[src/rtl/mac_pkg.sv]
// Shared constants and state type for the MAC accumulation stage.
package mac_pkg;

    localparam int unsigned DefPw = 4;
    localparam int unsigned DefAw = 8;
    localparam int unsigned DefN  = 4;

    typedef enum logic [0:0] {
        StAcc,
        StHold
    } mac_state_e;

    // Beat counter width: clog2(N), never narrower than one bit.
    function automatic int unsigned cnt_width(input int unsigned n);
        return (n > 1) ? $clog2(n) : 1;
    endfunction

endpackage

[src/rtl/mac_acc_add.sv]
// AW-bit accumulator adder with carry out; clamps to all-ones when MAC_ACC_SAT_EN is defined,
// otherwise wraps modulo 2^AW.
module mac_acc_add
    import mac_pkg::*;
#(
    parameter int unsigned PW = DefPw,
    parameter int unsigned AW = DefAw
) (
    input  logic [AW-1:0] a,
    input  logic [PW-1:0] b,
    output logic [AW-1:0] sum,
    output logic          carry
);

    logic [AW:0] raw;

    assign raw   = {1'b0, a} + {{(AW + 1 - PW){1'b0}}, b};
    assign carry = raw[AW];

`ifdef MAC_ACC_SAT_EN
    // Once clamped, any further non-zero addend carries again, so the sum stays pinned.
    assign sum = carry ? {AW{1'b1}} : raw[AW-1:0];
`else
    assign sum = raw[AW-1:0];
`endif

endmodule

[src/rtl/mac_accumulator.sv]
// Sums N unsigned products per result and presents the sum on a valid/ready port.
// Overflow behaviour (wrap or clamp) is selected by MAC_ACC_SAT_EN in mac_acc_add.
module mac_accumulator
    import mac_pkg::*;
#(
    parameter int unsigned PW = DefPw,
    parameter int unsigned AW = DefAw,
    parameter int unsigned N  = DefN
) (
    input  logic          clk,
    input  logic          rst,
    input  logic          clear,
    input  logic          in_valid,
    output logic          in_ready,
    input  logic [PW-1:0] in_p,
    output logic          out_valid,
    input  logic          out_ready,
    output logic [AW-1:0] out_acc,
    output logic          out_ovf
);

    localparam int unsigned CW = cnt_width(N);
    localparam logic [CW-1:0] LastCnt = CW'(N - 1);

    mac_state_e    state_q;
    logic [AW-1:0] acc_q;
    logic [CW-1:0] cnt_q;
    logic          ovf_q;

    logic [AW-1:0] sum;
    logic          carry;

    mac_acc_add #(
        .PW(PW),
        .AW(AW)
    ) u_add (
        .a    (acc_q),
        .b    (in_p),
        .sum  (sum),
        .carry(carry)
    );

    always_ff @(posedge clk or posedge rst) begin
        if (rst) begin
            state_q <= StAcc;
            acc_q   <= '0;
            cnt_q   <= '0;
            ovf_q   <= 1'b0;
        end else if (clear) begin
            // Abort: any partial sum, pending result and concurrent beat are dropped.
            state_q <= StAcc;
            acc_q   <= '0;
            cnt_q   <= '0;
            ovf_q   <= 1'b0;
        end else begin
            case (state_q)
                StAcc: begin
                    if (in_valid) begin
                        acc_q <= sum;
                        ovf_q <= ovf_q | carry;
                        if (cnt_q == LastCnt) begin
                            cnt_q   <= '0;
                            state_q <= StHold;
                        end else begin
                            cnt_q <= cnt_q + CW'(1);
                        end
                    end
                end
                StHold: begin
                    if (out_ready) begin
                        state_q <= StAcc;
                        acc_q   <= '0;
                        ovf_q   <= 1'b0;
                    end
                end
                default: state_q <= StAcc;
            endcase
        end
    end

    assign in_ready  = (state_q == StAcc);
    assign out_valid = (state_q == StHold);
    assign out_acc   = acc_q;
    assign out_ovf   = ovf_q;

endmodule
[config.mk]
export PLATFORM = ihp-sg13g2
export DESIGN_NAME = mac_accumulator
export DESIGN_NICKNAME = d
export VERILOG_FILES = /design/src/rtl/mac_pkg.sv /design/src/rtl/mac_acc_add.sv /design/src/rtl/mac_accumulator.sv
export SDC_FILE = /design/constraint.sdc
export NUM_CORES = 1
export LEC_CHECK = 0
export BUFFER_PORTS_ARGS = -buffer_cell sg13g2_buf_2
export CORE_AREA = 18 18 81 84
export CTS_BUF_LIST = sg13g2_buf_8 sg13g2_buf_16
export CTS_CLUSTER_SIZE = 5
export DETAILED_ROUTE_END_ITERATION = 10
export DIE_AREA = 0 0 99 102
export PLACE_DENSITY = 0.56
export RECOVER_POWER = 50
export SLEW_MARGIN = 20
export SYNTH_ARGS = -nofsm -noshare
export SYNTH_HDL_FRONTEND = slang
export SYNTH_HIERARCHICAL = 1
export SYNTH_SLANG_ARGS = --single-unit
[constraint.sdc]
create_clock -name clk -period 1 [get_ports clk]
set_input_delay 0.1 -clock clk [delete_from_list [all_inputs] [get_ports clk]]
set_output_delay 0.1 -clock clk [all_outputs]
set_load 0.05 [all_outputs]
# ---- After elaboration in Yosys (flattened, before gate mapping)
# Cells that the tools add are included.
dict set report totals {
  regBits 12
  out_inout_bits 11
}
dict set report op_classes {
  n_addsub 2
  eq_ne 4
  n_mux 17
  bitwise 2
  reduce_logical 3
}
# op n
set op_table {}
lappend op_table {{8-bit two-way mux} 3}
lappend op_table {{8-bit one-hot mux with 2 select lines} 1}
lappend op_table {{8-bit by 4-bit adder with 9-bit output} 1}
lappend op_table {{2-bit two-way mux} 4}
lappend op_table {{1-bit two-way mux} 7}
lappend op_table {{3-bit != test, second input constant} 2}
lappend op_table {{1-bit one-hot mux with 2 select lines} 2}
lappend op_table {{2-bit AND reduction} 2}
lappend op_table {{2-bit by 1-bit adder with 2-bit output, second input constant} 1}
lappend op_table {{2-bit equality test, second input constant} 1}
lappend op_table {{2-bit != test, second input constant} 1}
lappend op_table {{2-bit nonzero test} 1}
lappend op_table {{1-bit NOT} 1}
lappend op_table {{1-bit bitwise OR} 1}

# ---- Depth between registers and ports, before layout
# Gate-level depths: netlist of run 1.
dict set report logic_depth {
  ltp_word 5
  depth_mapped 8
}

# ---- Hierarchy
# The synthesis of run 1 kept the hierarchy.
# mod instances cells_each area_per_inst_um2 seq_area_each_um2
set by_module_without_submodules {}
lappend by_module_without_submodules {mac_accumulator 1 57 1061.4 587.9}
lappend by_module_without_submodules {mac_acc_add 1 30 312.0 0.0}

# ---- Worst setup path after synthesis of run 1
# No wires, ideal clock.
dict set report synth_path {
  path_kind {register to register}
  start {register acc_q[1] (netlist: out_acc[1])}
  end {register acc_q[6] (netlist: out_acc[6])}
  setup_time_ps 125
  arrival_ps 1214
  required_time_ps 875
  slack_ps -339
  path_stages_with_launch 9
  synth_period_minus_slack_ps 1339
  cell_sequence {dfrbpq_1 > a22oi_1 > o21ai_1 > nand3_1 > a21oi_1 > xor2_1 > mux2_1 > nand2_1 > a21oi_1}
}
dict set report synth_between {
  elab_chain_len 4
}
# element line
set synth_rtl {}
lappend synth_rtl {{start, declared} mac_accumulator.sv:26} ;# logic [AW-1:0] acc_q;
lappend synth_rtl {{start signal, assigned} mac_accumulator.sv:59} ;# acc_q <= sum;
lappend synth_rtl {{8-bit by 4-bit adder with 9-bit output} mac_acc_add.sv:17} ;# assign raw = {1'b0, a} + {{(AW + 1 - PW){1'b0}}, b};
lappend synth_rtl {{net sum[6]} mac_accumulator.sv:30} ;# logic [AW-1:0] sum;
lappend synth_rtl {{8-bit two-way mux} mac_accumulator.sv:58} ;# if (in_valid) begin
lappend synth_rtl {{8-bit one-hot mux with 2 select lines} mac_accumulator.sv:56} ;# case (state_q)
lappend synth_rtl {{8-bit two-way mux} mac_accumulator.sv:49} ;# end else if (clear) begin
# The timed path passes the listed nets, and every way through them passes these cells. The select of a mux whose other input is x is not followed.
# A chain may end at the register's enable or synchronous reset.

# ---- Worst setup path in the final report of run 1
dict set report layout_path {
  start {register acc_q[1] (netlist: out_acc[1])}
  end {register acc_q[2] (netlist: out_acc[2])}
}
# The elaborated chain is that of the path after synthesis.

==> impl_metrics.py, run 1 <==
metrics = {
    "job": {
        "maxCapViolCount": 0,
    },
    "layout": {
        "antenna_cells": 0,
        "utilization": 0.449,
        "drive_gt1_frac": 0.271,
        "fin_cells": 133,
        "final_nets": 144,
        "synthToLayoutAreaGrowth_pct": 31.0,
    },
    "drt": {
        "drc": 0,
        "post_drt_wl_per_cell_um": 21.5,
        "drt_first_pass_iters": 4,
        "dr_wl_metal3_um": 1300,
        "antenna_left": 0,
        "wirelength_um": 2860,
        "drt_iter0_drc": 25,
        "routed_via_density": 5.68,
        "vias": 755,
        "metal2_length_um": 1430,
        "dr_wl_metal4_um": 120,
    },
    "run_status": {
        "outcome": "finished, violations left",
        "violations": "setup timing",
    },
    "synthesis": {
        "ys_ff_latch": 12,
        "synth_fp_nets": 96,
        "ys_types": 21,
        "syn_avg_cell_area_um2": 15.8,
        "synthCells": 87,
        "ys_seq_area_frac": 0.428,
        "yosys_warnings": 4,
        "syn_area_mm2": 0.00137,
    },
    "floorplanning": {
        "core-area_mm2": 0.00401,
        "start_util": 0.343,
        "dieArea_mm2": 0.0101,
        "die_w_um": 99,
        "dieHeight_um": 102,
        "ios": 20,
        "num_rows": 17,
        "nWellTaps": 0,
    },
    "grt": {
        "antenna_found_initial": 0,
        "grt_pass1_wl_um": 4640,
        "grt_usage": 0.0415,
        "overflow": 0,
        "grt_pass1_vias": 770,
        "grt_start_max_net_pins": 9,
    },
    "critical_path": {
        "path_class": "reg2reg",
        "critPathRequiredTime_ns": 1.00,
        "crit_path_start": "out_acc[1]$_DFFE_PP0P_",
        "worstSetupStartpointType": "register",
        "arrival_ns": 1.20,
        "r2r-start": "out_acc[1]$_DFFE_PP0P_",
        "critPathMaxFanout": 3,
        "critPathCaptureType": "register",
    },
    "timing": {
        "clock_skew_ns": 0.00156,
        "worstMarginPinSlew_ns": 0.222,
        "fin_crit_ns": 1.20,
        "max_freq_mhz": 836,
        "hold_viol_final": 0,
        "rsz0062_at_grt": "true",
        "period_share": 1.20,
        "report.final.slew_viol_count": 0,
        "max_slew_margin": 0.912,
        "drv_fanout": 0,
        "setup_slack_ns": -0.197,
        "setup_violations": 7,
        "whs_ns": 0.165,
    },
    "clocking": {
        "cts-root-buf": "buf_8",
        "htreeDepth": 1,
        "clock_latency_ns": 0.13,
        "numCtsBuffers": 3,
        "cts_tree": "done",
        "cts.sinks": 12,
        "cts.clk_slew.worst_paths_ns": 0.03,
        "clock_path_buffers": 2,
        "ctsHoldBuffers": 0,
    },
    "placed_design": {
        "dp_hpwl_um": 2090,
        "io_buffers": 19,
        "dp_cells": 117,
        "gp_congestion": 0.459,
    },
    "power": {
        "finalPower_mw": 1.27,
        "p_leak_nw": 143,
        "p_per_area_mw_per_mm2": 706,
        "peakVddDrop_v": 0.00367,
    },
    "worst_hold_path": {
        "hp-class": "in2reg",
        "min_from": "clear",
    },
}
-- per-stage QoR --
step	TNS, ns	setup WS [ns]	instance area, um^2
floorplan	-0.665	-0.204	1380
global placement	-0.367	-0.0981	1630
detailed placement	-0.539	-0.151	1630
CTS	-0.497	-0.121	1730
global route	-1.92	-0.322	1800
finish	-0.939	-0.197	1800
-- Yosys cell counts --
master / n / area share
mux2_2: 1 / 0.015
nand2b_1: 5 / 0.033
xnor2_1: 5 / 0.053
buf_2: 1 / 0.0066
nor2b_1: 1 / 0.0066
nand3b_1: 1 / 0.0092
nand2_1: 15 / 0.079
a22oi_1: 1 / 0.0079
xor2_1: 7 / 0.074
a21oi_2: 5 / 0.053
o21ai_1: 2 / 0.013
inv_1: 4 / 0.016
nor2b_2: 1 / 0.0092
buf_8: 1 / 0.017
and2_1: 1 / 0.0066
mux2_1: 3 / 0.040
dfrbpq_1: 12 / 0.43
or2_1: 2 / 0.013
nor2_1: 4 / 0.021
nand3_1: 7 / 0.046
a21oi_1: 8 / 0.053
-- critical path: stages (launching register included) --
cell      delay (ns)
dfrbpq_2        0.18
a22oi_1         0.11
buf_1           0.10
buf_1           0.08
buf_1           0.07
buf_1           0.08
buf_1           0.06
buf_1           0.06
buf_1           0.07
nor2_2          0.03
xnor2_1         0.09
nand2_1         0.07
a21oi_2         0.06
-- layout make-up --
class	instances	area [um^2]
Inverter	4	21.8
Sequential cell	12	591
Clock buffer	3	70.8
Fill cell	266	2210
Multi-Input combinational cell	69	757
Timing Repair Buffer	45	359
-- cell usage in the layout (no fill, tap or decap), drive strengths merged --
cell type / n
buf: 48
nand3: 7
nor2b: 2
o21ai: 2
nand2b: 5
a21oi: 13
mux2: 4
xor2: 7
inv: 4
nand2: 15
nor2: 4
nand3b: 1
dfrbpq: 12
and2: 1
a22oi: 1
or2: 2
xnor2: 5
-- per-layer routing --
| metal | up-vias | part of all wire | global-route usage |
|---|---|---|---|
| Metal5 | - | 0.0024 | 0 |
| Metal4 | 2 | 0.042 | 0 |
| Metal3 | 22 | 0.46 | 0.0676 |
| Metal2 | 337 | 0.50 | 0.102 |
| Metal1 | 394 | - | - |
-- state kept, by name, summed over array words and instances, names as in the netlist --
name	flops
cnt_q	2
out_acc	8
out_valid	1
out_ovf	1
-- report_power, final --
part | internal [mW] | switching [mW]
Combinational | 0.103 | 0.129
Clock | 0.221 | 0.118
Sequential | 0.687 | 0.0127
-- worst paths after layout --
path	endpoint	cells after the start	slack [ns]
max	out_acc[2]$_DFFE_PP0P_	12	-0.20
min reg2reg	out_valid$_DFF_PP0_	2	0.31
min	out_acc[7]$_DFFE_PP0P_	2	0.16
max reg2reg	out_acc[2]$_DFFE_PP0P_	12	-0.20
min in group asynchronous	out_acc[1]$_DFFE_PP0P_	2	0.33
max in group asynchronous	out_acc[7]$_DFFE_PP0P_	3	0.42
-- timing repair --
action                                 4_1_cts  5_1_grt
resized for setup                            2        5
endpoints found under the hold margin        0        0
setup endpoints to repair                    5        6
pin swaps                                    7        6
setup buffers                                3       14
-- logic make-up after synthesis --
logic type,Yosys count,synth area share
simple gates,37,0.225
compound gates,16,0.127
xor+xnor,12,0.127
flops,12,0.428
buf+inv,6,0.0396
mux,4,0.0542
Note: power is estimated with default switching activity, not from simulation.
==> inputs of run 2 (changes only) <==
--- a/config.mk
+++ b/config.mk
@@ -6,6 +6,7 @@
 export NUM_CORES = 1
 export LEC_CHECK = 0
 export BUFFER_PORTS_ARGS = -buffer_cell sg13g2_buf_2
+export CAP_MARGIN = 25
 export CORE_AREA = 18 18 81 84
 export CTS_BUF_LIST = sg13g2_buf_8 sg13g2_buf_16
 export CTS_CLUSTER_SIZE = 5
@@ -13,6 +14,7 @@
 export DIE_AREA = 0 0 99 102
 export PLACE_DENSITY = 0.56
 export RECOVER_POWER = 50
+export SKIP_CTS_REPAIR_TIMING = 1
 export SLEW_MARGIN = 20
 export SYNTH_ARGS = -nofsm -noshare
 export SYNTH_HDL_FRONTEND = slang
==> impl_metrics.py, run 2 (synthesized netlist as in run 1, its figures left out) <==
metrics = {
    "run_status": {
        "outcome": "finished, violations left",
        "violations": "setup timing",
    },
    "timing": {
        "fin_crit_ns": 1.18,
        "hold_viol_final": 0,
        "worstMarginPinSlew_ns": 0.222,
        "setup_slack_ns": -0.180,
        "max_freq_mhz": 848,
        "drv_fanout": 0,
        "setup_violations": 6,
        "rsz0062_at_grt": "true",
        "max_slew_margin": 0.911,
        "period_share": 1.18,
        "whs_ns": 0.165,
        "report.final.slew_viol_count": 0,
        "clock_skew_ns": 0.00186,
    },
    "drt": {
        "wirelength_um": 2730,
        "antenna_left": 0,
        "drt_iter0_drc": 31,
        "drt_first_pass_iters": 4,
        "vias": 712,
        "routed_via_density": 5.61,
        "drc": 0,
        "post_drt_wl_per_cell_um": 21.5,
    },
    "layout": {
        "seq_area_um2": 591,
        "multi_input_area_um2": 751,
        "drive_gt1_frac": 0.260,
        "largest_register_ffs": 8,
        "fin_cells": 127,
        "final_nets": 138,
        "final_common_cell": "buf_1",
        "synthToLayoutAreaGrowth_pct": 27.3,
        "final_cell_mix": "22 x buf_1, 17 x buf_2, 14 x nand2_1, 10 x dfrbpq_1, 8 x a21oi_2",
        "antenna_cells": 0,
        "fillerInstances": 262,
    },
    "critical_path": {
        "path_delay_family": "compound AO/OA/AOI/OAI gates",
        "crit_path_max_incr_delay_ns": 0.19,
        "slowest_stage": "dfrbpq_2",
        "critPathMaxFanout": 4,
        "r2r-start": "out_acc[1]$_DFFE_PP0P_",
        "path_class": "reg2reg",
        "critPathRequiredTime_ns": 1.00,
        "cp_num_buf_inv": 1,
        "path_cells": "a22oi_1, o21ai_1, nand3_1, buf_1, a21oi_2, xor2_1, nand2_1, a21oi_2",
        "crit_path_start": "out_acc[1]$_DFFE_PP0P_",
        "worstSetupStartpointType": "register",
        "path_common_cell": "a21oi_2",
        "critPathCaptureType": "register",
        "arrival_ns": 1.18,
    },
    "grt": {
        "grt_usage": 0.0401,
        "grt_start_max_net_pins": 9,
        "grt_pass1_wl_um": 4460,
        "grt_pass1_vias": 755,
        "overflow": 0,
        "antenna_found_initial": 0,
    },
    "floorplanning": {
        "start_util": 0.343,
        "dieHeight_um": 102,
        "nWellTaps": 0,
        "ios": 20,
        "num_rows": 17,
        "dieArea_mm2": 0.0101,
        "die_w_um": 99,
        "core-area_mm2": 0.00401,
    },
    "placed_design": {
        "dp_cells": 117,
        "dp_hpwl_um": 2090,
        "pre_cts_ws_ns": -0.151,
        "io_buffers": 19,
        "gp_congestion": 0.459,
    },
    "clocking": {
        "cts.sinks": 12,
        "cts-root-buf": "buf_8",
        "clock_path_buffers": 2,
        "cts.clk_slew.worst_paths_ns": 0.03,
        "numCtsBuffers": 3,
        "htreeDepth": 1,
        "cts_tree": "done",
        "clock_latency_ns": 0.13,
    },
    "power": {
        "p_sw_uw": 252,
        "internal-power_mw": 1.00,
        "switching_share": 0.201,
        "clockPowerShare": 0.270,
        "p_seq_frac": 0.558,
        "finalPower_mw": 1.25,
        "peakVddDrop_v": 0.00367,
        "p_leak_nw": 148,
        "p_comb_frac": 0.171,
        "p_per_area_mw_per_mm2": 716,
    },
    "job": {
        "maxCapViolCount": 0,
    },
    "worst_hold_path": {
        "min_from": "clear",
        "hp-class": "in2reg",
    },
}
run 2: worst paths after layout:
check	end	slack [ns]	cells past startpoint
min in group asynchronous	out_acc[1]$_DFFE_PP0P_	0.33	2
min reg2reg	out_valid$_DFF_PP0_	0.31	2
max reg2reg	out_acc[7]$_DFFE_PP0P_	-0.18	8
max in group asynchronous	out_acc[7]$_DFFE_PP0P_	0.42	3
min	out_acc[7]$_DFFE_PP0P_	0.16	2
max	out_acc[7]$_DFFE_PP0P_	-0.18	8
run 2: area by class of cell:
class                   instances  share of cell area
multi-input cells              69               0.429
clock buffers                   3              0.0405
flip-flops and latches         12               0.338
repair buffers                 39               0.179
inverters                       4              0.0124
run 2: power groups by stage:
stage	logic [mW]	clock network, mW	registers [mW]
floorplan	0.0997	0	0.741
global placement	0.203	0	0.705
detailed placement	0.204	0	0.706
CTS	0.206	0.344	0.700
global route	0.235	0.360	0.703
finish	0.215	0.339	0.700
run 2: metal layers:
| metal | global-route usage | wire [um] |
|---|---|---|
| Metal5 | 0 | 0 |
| Metal4 | 0 | 23 |
| Metal3 | 0.0658 | 1300 |
| Metal2 | 0.0973 | 1410 |
run 2: stage by stage:
step                       util  setup TNS, ns  cell area, um^2
after detailed placement  0.406         -0.539             1630
after global routing      0.436          -1.74             1750
after CTS                 0.424         -0.618             1700
after global placement    0.406         -0.367             1630
final                     0.436         -0.839             1750
after floorplan               -         -0.665             1380
